**src/rtl/rf_pkg.sv**
```systemverilog
// -----------------------------------------------------------------------------
// rf_pkg
// Shared register-file writeback definitions: default address/data widths and
// the request record carried through the per-requester writeback queues.
// -----------------------------------------------------------------------------
package rf_pkg;

   localparam int unsigned REGISTER_ADDRESS_WIDTH = 5;
   localparam int unsigned DATA_WIDTH             = 32;

   typedef struct packed {
      logic [REGISTER_ADDRESS_WIDTH-1:0] address;
      logic [DATA_WIDTH-1:0]             data;
   } wb_req_t;

endpackage

```
**src/rtl/wb_fifo.sv**
```systemverilog
// -----------------------------------------------------------------------------
// wb_fifo
// Small per-requester writeback queue. Occupancy is tracked with one valid bit
// per slot, so every stored entry is visible to the parent for hazard tracking.
//
// Ports:
//   clk, a_reset_n : clock, asynchronous active-low reset (empties the queue)
//   push_i/wdata_i : enqueue an entry (caller guarantees !full_o or pop_i)
//   full_o         : no free slot
//   pop_i          : drop the head entry (caller guarantees !empty_o)
//   empty_o        : no stored entry
//   rd_ptr_o       : slot index of the head entry
//   entries_o      : raw storage, qualified by valid_o
//   valid_o        : per-slot occupancy
// -----------------------------------------------------------------------------
module wb_fifo #(
   parameter int unsigned FIFO_DEPTH = 2,
   parameter type         wb_req_t   = rf_pkg::wb_req_t,
   localparam int unsigned PtrW      = $clog2(FIFO_DEPTH)
) (
   input  logic                     clk,
   input  logic                     a_reset_n,
   input  logic                     push_i,
   input  wb_req_t                  wdata_i,
   output logic                     full_o,
   input  logic                     pop_i,
   output logic                     empty_o,
   output logic [PtrW-1:0]          rd_ptr_o,
   output wb_req_t [FIFO_DEPTH-1:0] entries_o,
   output logic [FIFO_DEPTH-1:0]    valid_o
);

   wb_req_t [FIFO_DEPTH-1:0] mem_q;
   logic [FIFO_DEPTH-1:0]    valid_q, valid_d;
   logic [PtrW-1:0]          wr_ptr_q, wr_ptr_d;
   logic [PtrW-1:0]          rd_ptr_q, rd_ptr_d;

   // Entries are contiguous from rd to wr, so a single slot bit decides each flag.
   assign full_o    = valid_q[wr_ptr_q];
   assign empty_o   = ~valid_q[rd_ptr_q];
   assign rd_ptr_o  = rd_ptr_q;
   assign entries_o = mem_q;
   assign valid_o   = valid_q;

   always_comb begin
      valid_d  = valid_q;
      wr_ptr_d = wr_ptr_q;
      rd_ptr_d = rd_ptr_q;
      // Pop clears before push sets: on a full queue both hit the same slot.
      if (pop_i) begin
         valid_d[rd_ptr_q] = 1'b0;
         rd_ptr_d          = rd_ptr_q + PtrW'(1);
      end
      if (push_i) begin
         valid_d[wr_ptr_q] = 1'b1;
         wr_ptr_d          = wr_ptr_q + PtrW'(1);
      end
   end

   // Power-of-two depth: pointer overflow is the modulo wrap.
   always_ff @(posedge clk or negedge a_reset_n) begin
      if (!a_reset_n) begin
         valid_q  <= '0;
         wr_ptr_q <= '0;
         rd_ptr_q <= '0;
      end else begin
         valid_q  <= valid_d;
         wr_ptr_q <= wr_ptr_d;
         rd_ptr_q <= rd_ptr_d;
      end
   end

   // Payload storage needs no reset; it is only observed through valid_q.
   always_ff @(posedge clk) begin
      if (push_i) begin
         mem_q[wr_ptr_q] <= wdata_i;
      end
   end

endmodule

```
**src/rtl/rf_wb_arbiter.sv**
```systemverilog
// -----------------------------------------------------------------------------
// rf_wb_arbiter
// Merges two writeback streams (ALU and load unit) onto the single register
// file write port. Each requester feeds its own queue; a round-robin pick of
// the queue heads is registered onto the write port, one write per cycle.
//
// Ports:
//   clk, a_reset_n           : clock, asynchronous active-low reset
//   wb0_valid/ready/address/data : requester 0 (ALU writeback)
//   wb1_valid/ready/address/data : requester 1 (load unit writeback)
//   rf_we, rf_address3, rf_write_data : registered register-file write port
//   pending_mask             : bit i set while a queued or issuing write targets i
// -----------------------------------------------------------------------------
module rf_wb_arbiter #(
   parameter int unsigned REGISTER_ADDRESS_WIDTH = rf_pkg::REGISTER_ADDRESS_WIDTH,
   parameter int unsigned DATA_WIDTH             = rf_pkg::DATA_WIDTH,
   parameter int unsigned FIFO_DEPTH             = 2
) (
   input  logic                                clk,
   input  logic                                a_reset_n,
   input  logic                                wb0_valid,
   output logic                                wb0_ready,
   input  logic [REGISTER_ADDRESS_WIDTH-1:0]   wb0_address,
   input  logic [DATA_WIDTH-1:0]               wb0_data,
   input  logic                                wb1_valid,
   output logic                                wb1_ready,
   input  logic [REGISTER_ADDRESS_WIDTH-1:0]   wb1_address,
   input  logic [DATA_WIDTH-1:0]               wb1_data,
   output logic                                rf_we,
   output logic [REGISTER_ADDRESS_WIDTH-1:0]   rf_address3,
   output logic [DATA_WIDTH-1:0]               rf_write_data,
   output logic [(2**REGISTER_ADDRESS_WIDTH)-1:0] pending_mask
);

   import rf_pkg::*;

   localparam int unsigned PtrW = $clog2(FIFO_DEPTH);

   wb_req_t                  req0, req1, issue;
   wb_req_t [FIFO_DEPTH-1:0] entries0, entries1;
   logic [FIFO_DEPTH-1:0]    valid0, valid1;
   logic [PtrW-1:0]          rd_ptr0, rd_ptr1;
   logic                     full0, full1, empty0, empty1;
   logic                     push0, push1;
   logic                     grant0, grant1;

   logic                              last_grant_q;
   logic                              rf_we_q;
   logic [REGISTER_ADDRESS_WIDTH-1:0] rf_address3_q;
   logic [DATA_WIDTH-1:0]             rf_write_data_q;

   // Ready depends only on queue state, never on valid.
   assign wb0_ready = ~full0;
   assign wb1_ready = ~full1;

   // Writes to register 0 complete the handshake but are dropped here.
   assign push0 = wb0_valid & ~full0 & (wb0_address != '0);
   assign push1 = wb1_valid & ~full1 & (wb1_address != '0);

   assign req0.address = wb0_address;
   assign req0.data    = wb0_data;
   assign req1.address = wb1_address;
   assign req1.data    = wb1_data;

   wb_fifo #(
      .FIFO_DEPTH (FIFO_DEPTH),
      .wb_req_t   (wb_req_t)
   ) u_fifo0 (
      .clk       (clk),
      .a_reset_n (a_reset_n),
      .push_i    (push0),
      .wdata_i   (req0),
      .full_o    (full0),
      .pop_i     (grant0),
      .empty_o   (empty0),
      .rd_ptr_o  (rd_ptr0),
      .entries_o (entries0),
      .valid_o   (valid0)
   );

   wb_fifo #(
      .FIFO_DEPTH (FIFO_DEPTH),
      .wb_req_t   (wb_req_t)
   ) u_fifo1 (
      .clk       (clk),
      .a_reset_n (a_reset_n),
      .push_i    (push1),
      .wdata_i   (req1),
      .full_o    (full1),
      .pop_i     (grant1),
      .empty_o   (empty1),
      .rd_ptr_o  (rd_ptr1),
      .entries_o (entries1),
      .valid_o   (valid1)
   );

   // Round robin: with both heads present, requester 0 wins only if 1 won last.
   always_comb begin
      grant0 = 1'b0;
      grant1 = 1'b0;
      if (!empty0 && (empty1 || last_grant_q)) begin
         grant0 = 1'b1;
      end else if (!empty1) begin
         grant1 = 1'b1;
      end
   end

   assign issue = grant1 ? entries1[rd_ptr1] : entries0[rd_ptr0];

   always_ff @(posedge clk or negedge a_reset_n) begin
      if (!a_reset_n) begin
         last_grant_q    <= 1'b1;
         rf_we_q         <= 1'b0;
         rf_address3_q   <= '0;
         rf_write_data_q <= '0;
      end else begin
         rf_we_q <= grant0 | grant1;
         if (grant0 || grant1) begin
            last_grant_q    <= grant1;
            rf_address3_q   <= issue.address;
            rf_write_data_q <= issue.data;
         end
      end
   end

   assign rf_we         = rf_we_q;
   assign rf_address3   = rf_address3_q;
   assign rf_write_data = rf_write_data_q;

   always_comb begin
      pending_mask = '0;
      for (int i = 0; i < int'(FIFO_DEPTH); i++) begin
         if (valid0[i]) pending_mask[entries0[i].address] = 1'b1;
         if (valid1[i]) pending_mask[entries1[i].address] = 1'b1;
      end
      if (rf_we_q) pending_mask[rf_address3_q] = 1'b1;
   end

endmodule
```
**config.mk**
```make
export PLATFORM = asap7
export DESIGN_NAME = rf_wb_arbiter
export DESIGN_NICKNAME = d
export VERILOG_FILES = /design/src/rtl/rf_pkg.sv /design/src/rtl/wb_fifo.sv /design/src/rtl/rf_wb_arbiter.sv
export SDC_FILE = /design/constraint.sdc
export NUM_CORES = 1
export LEC_CHECK = 0
export BUFFER_PORTS_ARGS = -buffer_cell BUFx2_ASAP7_75t_R
export CAP_MARGIN = 20
export CORE_AREA = 0.5 0.5 20 20.2
export CORNER = TC
export DETAILED_ROUTE_END_ITERATION = 10
export DIE_AREA = 0 0 20.5 20.7
export PLACE_DENSITY = 0.63
export SLEW_MARGIN = 25
export SYNTH_ARGS = -nofsm -noshare
export SYNTH_HDL_FRONTEND = slang
export SYNTH_SLANG_ARGS = --single-unit
```
**constraint.sdc**
```tcl
# times in ps, capacitances in fF
create_clock -name clk -period 390 [get_ports clk]
set_input_delay 58.5 -clock clk [delete_from_list [all_inputs] [get_ports clk]]
set_output_delay 58.5 -clock clk [all_outputs]
set_load 0.5 [all_outputs]
```
==> flow_summary_export.csv, run 1 <==
group,metric,value,unit
routing,wl_per_cell,2.28,µm
clock_network,cts_tree,"built",
worst_setup_path,critPathKind,"register to primary output",
worst_setup_path,worst_setup_path_end_kind,"primary output",
routing,drc,0,
power,irDropWorstVdd,0.00580,V
worst_setup_path,required,332,ps
sta,fmax,2610,MHz
sta,hold_viol,0,
outcome,outcome,"complete, no violations",
layout,multi_input_area,77.4,µm²
clock_network,clk_path_buf_depth,2,
routing,drt-total-wl,3650,µm
layout,fin_area,177,µm²
worst_setup_path,crit_chain,"INVx1 -> AND3x1 -> AND4x1 -> OR3x1 -> AO221x1 -> BUFx2",
logic_synthesis,ys_seq_area_share,40.6,%
clock_network,cts_buffers,17,
clock_network,clkSinkCount,195,
worst_setup_path,crit_path_start_kind,"register",
floorplanning,die_w,20.5,µm
sta,post-route-period-util,98.1,%
sta,fin_crit,383,ps
floorplanning,die_area,424,µm²
grt,overflow,0,
clock_network,cts-root-buf,"BUFx4",
sta,drv_slew,0,
logic_synthesis,syn_inst,1182,
worst_setup_path,crit_fanout,6,
grt,grt_max_degree,59,
layout,fill_cells,1969,
min_path,hold_class,"input pin to async pin",
grt,first_global_vias,10400,
routing,dr_total_vias,11700,
logic_synthesis,ys_warn_count,1,
placed_design,port_buffers,149,
grt,grtUsageTotal,10.3,%
placed_design,place_ws,79.1,ps
logic_synthesis,syn-cell-area,150,µm²
sta,whs,0.248,ps
layout,antenna_cells,0,
logic_synthesis,async_flop_share,24.1,%
placed_design,place_inst,1460,
routing,drt_iter0_markers,382,
worst_setup_path,cp_data_arrival_time,324,ps
routing,viasPerCell,7.31,
power,p_total,3.91,mW
placed_design,place.gp.congestion,0.609,
sta,tns,0,ps
sta,tightest_slew,170,ps
floorplanning,num_rows,72,
routing,ant_nets,0,
logic_synthesis,ys_types,31,
clock_network,cts.clk_slew.worst_paths,19,ps
power,leakage,140,nW
layout,seqCellArea,61.1,µm²
logic_synthesis,avgSynthCellArea,0.127,µm²
job,drv_cap,0,
worst_setup_path,cpPeakStageDelay,61,ps
logic_synthesis,ys_ff_latch,195,
layout,drive_above_1_share,32.4,%
floorplanning,design.core.area,378,µm²
layout,fin_nets,1523,
layout,layoutNonFillerInstCount,1602,
floorplanning,fp.dieH,20.7,µm
routing,drt_pass1_iterations,6,
placed_design,placed_area,163,µm²
sta,fin_skew,6.41,ps
sta,finalSetupViolations,0,
sta,timing.final.ws_setup,7.43,ps
grt,grt_pass1_wl,5500,µm
floorplanning,start_util,39.7,%
floorplanning,io_pins,150,
power,powerDensity,22100,nW/µm²
clock_network,htreeDepth,4,
sta,rsz0062_at_grt,"true",
placed_design,dp_hpwl,2630,µm
layout,synthToLayoutAreaGrowth,18.1,%
layout,fin_util,46.9,%
clock_network,clk_latency,90,ps
worst_setup_path,slowest_stage,"DFFASRHQNx1",
logic_synthesis,synth_ff_type,"DFFHQNx1",
sta,maxSlewHeadroom,46.8,%
## repair_timing
| action | 4_1_cts | 5_1_grt |
|---|---|---|
| hold endpoints to repair | 171 | 0 |
| resized for setup | 10 | 15 |
| endpoints found under the setup margin | 28 | 28 |
| pin swaps | 0 | 2 |
| hold buffers | 75 | 0 |
| setup buffers | 11 | 24 |
## cell type report
| type | count | share of cell area (%) |
|---|---|---|
| inverter | 111 | 2.81 |
| tie | 47 | 1.16 |
| sequential | 195 | 34.5 |
| tap | 144 | 2.37 |
| clock inverter | 7 | 0.625 |
| multi-input combinational | 786 | 43.6 |
| clock buffer | 25 | 2.53 |
| timing repair buffer | 287 | 12.4 |
## routing by layer
| layer | part of all wire [%] | routed length (µm) | global-route usage, % |
|---|---|---|---|
| M2 | 36 | 1320 | 22.9 |
| M5 | 3.3 | 120 | 2.72 |
| M7 | 0 | 0 | 0 |
| M3 | 51 | 1870 | 21.5 |
| M6 | 0 | 0 | 0 |
| M4 | 9.4 | 345 | 3.14 |
## path summary, 6_finish.rpt
kind | from | to | slack [ps] | depth (start not counted)
worst min-delay path | a_reset_n | rf_write_data[10] | 0.2 | 2
worst min register to register | u_fifo0.entries_o[7] | u_fifo0.entries_o[7] | 68 | 2
worst max register to register | u_fifo0.rd_ptr_o | rf_write_data[13] | 74 | 5
max in group asynchronous | a_reset_n | rf_write_data[23] | 273 | 3
worst max-delay path | u_fifo1.valid_o[0] | pending_mask[3] | 7 | 6
min in group clk | wb1_data[11] | u_fifo1.entries_o[48] | 7 | 3
## report_power, final
part	switching [mW]	internal [mW]
clock	0.226	0.242
combinational	1.02	1.01
sequential	0.273	1.14
## cell usage after synthesis, types with 3 or more instances
master / n / area share [%]
NOR2x1: 203 / 12
AO21x1: 172 / 10
DFFHQNx1: 148 / 29
INVx1: 108 / 3.1
BUFx2: 66 / 3.2
AO221x1: 55 / 5.3
DFFASRHQNx1: 47 / 12
AND3x1: 45 / 2.6
OA21x2: 43 / 2.9
NAND2x1: 42 / 2.4
OA211x2: 37 / 2.9
OR2x2: 33 / 1.9
OAI21x1: 32 / 2.5
OR3x1: 30 / 1.7
AND4x1: 29 / 2.0
BUFx3: 18 / 1.0
AO22x1: 13 / 1.1
AO32x1: 13 / 1.0
OAI22x1: 13 / 1.3
OR4x1: 9 / 0.61
AND2x2: 8 / 0.47
BUFx4f: 4 / 0.31
INVx2: 3 / 0.12
## kinds of logic after synthesis
kind of cell / after synthesis / share of synthesized area (%)
other: 1 / 0.0291
buffers and inverters: 200 / 7.92
and+or+nand+nor: 403 / 24.0
AOI/OAI and AO/OA: 381 / 27.3
xor gates and xnor gates: 2 / 0.214
DFF: 195 / 40.6
## worst max-delay path: cells and delay by family, from the launching register on
kind	cells	cell delay, ps
buffers and inverters	2	48
AOI/OAI and AO/OA	1	20
and+or+nand+nor	3	108
DFF	1	61
## cells in the final DEF, fill, tap and decap left out, drive strengths merged, types with 29 or more instances in the layout
cell,n
OA211,37
AO221,55
TIEHI,47
BUF,312
DFFASRHQN,47
NOR2,204
AND4,29
OA21,43
OR2,33
DFFHQN,148
INV,116
OR3,30
AND3,45
AO21,173
NAND2,42
OAI21,32
## registers in the layout (all words and copies together), names as in the netlist, 2 cells and up
signal and count:
u_fifo0.entries_o 74, u_fifo1.entries_o 74, rf_write_data 32, rf_address3 5, u_fifo0.valid_o 2, u_fifo1.valid_o 2
(Power assumes the default switching activity.)
==> run 2, diff against run 1 <==
Clock period 390 ps to 440 ps, I/O delays scaled along.
==> run 2 against run 1 <==
Die area unchanged. Cell count is 2.4% lower. Combinational power is 17% lower. Power shrank 13%. Sequential share of layout area rose by 0.55 points. Setup slack gained 12 ps. Count of clock-buffer cells in the layout shrank 1. Via count is 1.4% lower. Critical endpoint is now pending_mask[7]. Highest routed layer unchanged.
==> flow_summary_export.csv, run 2 (same netlist as run 1, synthesis figures left out) <==
group,metric,value,unit
worst_setup_path,critical_path_buf_inv_count,2,
grt,grt_pass1_wl,5440,µm
clock_network,htreeDepth,4,
sta,fmax,2380,MHz
sta,maxSlewHeadroom,49.8,%
min_path,hold_class,"input pin to register",
sta,post-route-period-util,95.5,%
routing,dr_total_vias,11500,
floorplanning,die_area,424,µm²
grt,grt_max_degree,65,
sta,tightest_slew,161,ps
clock_network,clk_path_buf_depth,2,
floorplanning,fp.dieH,20.7,µm
power,irDropWorstVdd,0.00407,V
layout,synthToLayoutAreaGrowth,16.0,%
grt,grtUsageTotal,10.2,%
worst_setup_path,critical-path-top-delay-family,"flip-flops",
worst_setup_path,crit_path_start_kind,"register",
layout,fin_util,46.1,%
power,p_seq_share,38.1,%
grt,first_global_vias,10300,
floorplanning,design.core.area,378,µm²
sta,fin_crit,420,ps
placed_design,dp_hpwl,2540,µm
worst_setup_path,worst_setup_path_end_kind,"primary output",
placed_design,place_inst,1450,
clock_network,cts_tree,"built",
sta,tns,0,ps
layout,layoutNonFillerInstCount,1564,
sta,fin_skew,5.42,ps
sta,hold_viol,0,
routing,drt_iter0_markers,423,
floorplanning,start_util,39.7,%
sta,finalSetupViolations,0,
routing,ant_nets,0,
routing,drt_pass1_iterations,4,
floorplanning,die_w,20.5,µm
worst_setup_path,crit_fanout,14,
worst_setup_path,required,374,ps
clock_network,clkSinkCount,195,
routing,drc,0,
worst_setup_path,crit_chain,"INVx1 -> AND3x1 -> AO22x1 -> AO21x1 -> AO221x1 -> BUFx2",
sta,rsz0062_at_grt,"false",
clock_network,clk_latency,89,ps
placed_design,place.gp.congestion,0.609,
layout,fill_cells,1991,
power,power_frac_comb,49.6,%
routing,drt-total-wl,3580,µm
sta,drv_slew,0,
worst_setup_path,critPathKind,"register to primary output",
clock_network,cts-root-buf,"BUFx4",
layout,fin_nets,1485,
power,powerDensity,19500,nW/µm²
clock_network,cts.clk_slew.worst_paths,20,ps
layout,antenna_cells,0,
power,internal_power,2.07,mW
worst_setup_path,cpPeakStageDelay,98,ps
layout,drive_above_1_share,28.9,%
grt,overflow,0,
routing,viasPerCell,7.38,
power,p_total,3.40,mW
clock_network,cts_buffers,17,
power,p_clk_share,12.2,%
floorplanning,io_pins,150,
layout,final_common_cell,"BUFx2",
worst_setup_path,slowest_stage,"DFFHQNx1",
outcome,outcome,"complete, no violations",
power,switching_power,1.33,mW
routing,wl_per_cell,2.29,µm
floorplanning,num_rows,72,
power,p_sw_share,39.1,%
power,leakage,137,nW
worst_setup_path,cp_data_arrival_time,354,ps
placed_design,port_buffers,149,
layout,final_cell_mix,"228 x BUFx2, 203 x NOR2x1, 172 x AO21x1, 147 x DFFHQNx1, 108 x INVx1",
job,drv_cap,0,
## run 2: cell types whose count changed in the layout (fill, tap and decap cells not counted), moves of 5 or more
cell	before	now
BUFx4f	5	0
INVx1	102	108
DFFHQNx2	11	1
BUFx3	59	15
DFFHQNx1	137	147
INVx2	9	3
## run 2: worst paths after layout
check	slack, ps	to	from	cells past startpoint
setup / recovery	20	pending_mask[7]	u_fifo1.entries_o[34]	6
hold / removal	16	u_fifo1.entries_o[22]	wb1_data[22]	3
setup reg to reg	110	rf_write_data[13]	u_fifo0.valid_o[1]	6
hold reg to reg	68	u_fifo0.entries_o[7]	u_fifo0.entries_o[7]	2
max in group asynchronous	344	last_grant_q	a_reset_n	5
min in group asynchronous	20	rf_write_data[15]	a_reset_n	4
## run 2: layout make-up
class / count / area (µm²) / area share [%]
well taps: 144 / 4.20 / 2.41
multi-input cells: 786 / 77.3 / 44.4
clock inverters: 8 / 0.787 / 0.452
inverters: 111 / 4.90 / 2.81
repair buffers: 249 / 19.5 / 11.2
clock buffers: 24 / 4.48 / 2.57
tie cells: 47 / 2.06 / 1.18
flip-flops and latches: 195 / 61.0 / 35.0
## run 2: tightest hold or removal path: stages
cell and delay, ps:
BUFx2 15, BUFx2 18, AO21x1 20
## run 2: what timing repair did
action | CTS | global route
hold buffers | 72 | 5
endpoints found under the hold margin | 140 | 23
setup buffers | 0 | 3
setup endpoints to repair | 0 | 6
resized for setup | 0 | 1
## run 2: metrics by stage
step	area, µm²	hold WS, ps	setup WS [ps]
detailed placement	163	67.1	102
finish	174	16.0	19.7
floorplan	152	39.3	162
global route	174	9.83	6.03
global placement	163	66.9	106
CTS	173	0.249	5.34
## run 2: per-layer routing
metal  global-route usage (%)  wire length (µm)  up-vias
M3                       21.1              1810      719
M6                          0                 0        0
M5                       3.23               137        0
M2                       22.9              1310     6199
M4                       2.59               322      129
M1                          -                 -     4496
M7                          0                 0        -
## run 2: power groups by stage
stage	Sequential [mW]	Combinational [mW]	Clock (mW)
final	1.29	1.69	0.416
after global routing	1.31	1.77	0.435
after CTS	1.29	1.68	0.421
after detailed placement	1.31	1.66	0
after global placement	1.31	1.65	0
after floorplan	1.22	1.48	0
==> run 3, diff against run 2 <==
Settings changed: CORE_AREA 0.5 0.5 20 20.2 to 0.5 0.5 25.2 25.4, DIE_AREA 0 0 20.5 20.7 to 0 0 25.7 25.9, PLACE_DENSITY 0.63 to 0.46.
==> run 3 against run 2 <==
Worst hold slack got worse by 13 ps. Largest cell class unchanged. Clock skew up 1.0 ps. First-iteration DRC count fell by 25%.
==> flow_summary_export.csv, run 3 (same netlist as run 1, synthesis figures left out) <==
group,metric,value,unit
outcome,outcome,"complete, no violations",
clock_network,clkSinkCount,195,
grt,grt_pass1_wl,5960,µm
power,p_sw_share,38.9,%
worst_setup_path,cp_data_arrival_time,354,ps
layout,drive_above_1_share,25.4,%
power,p_total,3.53,mW
placed_design,port_buffers,149,
layout,fin_nets,1419,
worst_setup_path,crit_fanout,14,
sta,fin_skew,6.42,ps
worst_setup_path,crit_chain,"INVx1 -> AND3x1 -> AO22x1 -> AO21x1 -> AO221x1 -> BUFx2",
power,leakage,134,nW
worst_setup_path,critPathKind,"register to primary output",
sta,fmax,2380,MHz
sta,finalSetupViolations,0,
placed_design,dp_hpwl,2990,µm
power,switching_power,1.37,mW
routing,drt_iter0_markers,317,
power,p_clk_share,15.3,%
worst_setup_path,required,374,ps
placed_design,place_inst,1496,
worst_setup_path,worst_setup_path_end_kind,"primary output",
sta,post-route-period-util,95.5,%
routing,wl_per_cell,2.65,µm
sta,rsz0062_at_grt,"false",
worst_setup_path,cpPeakStageDelay,98,ps
clock_network,htreeDepth,4,
placed_design,place_ws,100,ps
clock_network,clk_path_buf_depth,2,
layout,final_cell_mix,"203 x NOR2x1, 172 x AO21x1, 159 x BUFx2, 148 x DFFHQNx1, 108 x INVx1",
routing,viasPerCell,7.33,
layout,fin_util,28.2,%
floorplanning,io_pins,150,
sta,drv_slew,0,
grt,overflow,0,
clock_network,cts_resized,0,
sta,tns,0,ps
layout,layoutNonFillerInstCount,1538,
layout,synthToLayoutAreaGrowth,15.0,%
grt,grt_max_degree,65,
clock_network,cts.clk_slew.worst_paths,16,ps
grt,grtUsageTotal,7.31,%
power,internal_power,2.15,mW
floorplanning,start_util,24.6,%
worst_setup_path,slowest_stage,"DFFHQNx1",
clock_network,cts_buffers,17,
power,powerDensity,20400,nW/µm²
layout,fill_cells,2787,
routing,ant_nets,0,
routing,drc,0,
layout,final_common_cell,"NOR2x1",
worst_setup_path,crit_path_start_kind,"register",
clock_network,cts_tree,"built",
routing,drt-total-wl,4080,µm
routing,drt_pass1_iterations,4,
power,irDropWorstVdd,0.00423,V
sta,fin_crit,420,ps
floorplanning,design.core.area,612,µm²
layout,antenna_cells,0,
power,power_frac_comb,47.8,%
clock_network,cts-root-buf,"BUFx8",
sta,maxSlewHeadroom,39.1,%
sta,timing.final.ws_setup,19.7,ps
job,drv_cap,0,
floorplanning,die_w,25.7,µm
grt,first_global_vias,9990,
sta,hold_viol,0,
clock_network,clk_latency,83,ps
floorplanning,die_area,666,µm²
min_path,hold_class,"input pin to async pin",
power,p_seq_share,36.9,%
routing,dr_total_vias,11300,
floorplanning,fp.dieH,25.9,µm
sta,tightest_slew,195,ps
placed_design,place.gp.congestion,0.576,
floorplanning,num_rows,92,
## run 3: changes by cell type in the layout (fill, tap and decap cells not counted), moves of 2 or more
cell,previous run,this run
BUFx10,20,2
BUFx12f,2,0
BUFx16f,0,16
BUFx2,228,159
BUFx3,15,19
BUFx6f,4,6
CKINVDCx5p33,0,3
INVx5,3,0
## run 3: power by group through the flow
stage | logic [mW] | clock network (mW) | registers (mW)
finish | 1.69 | 0.541 | 1.30
global placement | 1.68 | 0 | 1.32
global route | 1.78 | 0.566 | 1.32
detailed placement | 1.68 | 0 | 1.32
CTS | 1.69 | 0.551 | 1.30
floorplan | 1.48 | 0 | 1.22
## run 3: metrics by stage
step / area [µm²] / hold WS, ps
floorplan: 152 / 39.3
finish: 173 / 3.03
global placement: 164 / 67.4
detailed placement: 164 / 67.6
CTS: 173 / 0.382
global route: 173 / 1.69
## run 3: path summary, 6_finish.rpt
kind	startpoint	end	slack, ps	cells after the start
max reg2reg	u_fifo0.valid_o[1]	rf_write_data[11]	106	6
min reg2reg	u_fifo0.entries_o[7]	u_fifo0.entries_o[7]	68	2
max	u_fifo1.entries_o[34]	pending_mask[5]	20	6
max in group asynchronous	a_reset_n	rf_write_data[10]	337	2
min in group clk	wb1_data[18]	u_fifo1.entries_o[55]	6	2
min	a_reset_n	rf_write_data[2]	3	1
## run 3: final cells by class
cell class	instances	area (µm²)	share of cell area [%]
multi-input cells	786	77.3	44.7
flip-flops and latches	195	61.0	35.3
repair buffers	183	14.1	8.14
clock buffers	23	6.25	3.62
well taps	184	5.37	3.11
inverters	111	4.90	2.84
tie cells	47	2.06	1.19
clock inverters	9	1.82	1.06
## run 3: repair_timing
action | CTS | global route
endpoints found under the hold margin | 15 | 0
hold buffers | 9 | 0
setup buffers | 0 | 1
endpoints found under the setup margin | 0 | 2
## run 3: routing by layer
metal | up-vias | global-route usage [%] | wire, µm
M1 | 4364 | - | -
M2 | 6143 | 16.5 | 1650
M3 | 659 | 14.4 | 1930
M4 | 110 | 2.16 | 298
M5 | 2 | 2.57 | 207
M6 | 0 | 0 | 0
M7 | - | 0 | 0
## run 3: critical path, delay by kind of cell (launching register included)
kind,cells,cell delay (ps)
flops,1,98
compound gates,3,83
buf+inv,2,58
simple gates,1,30
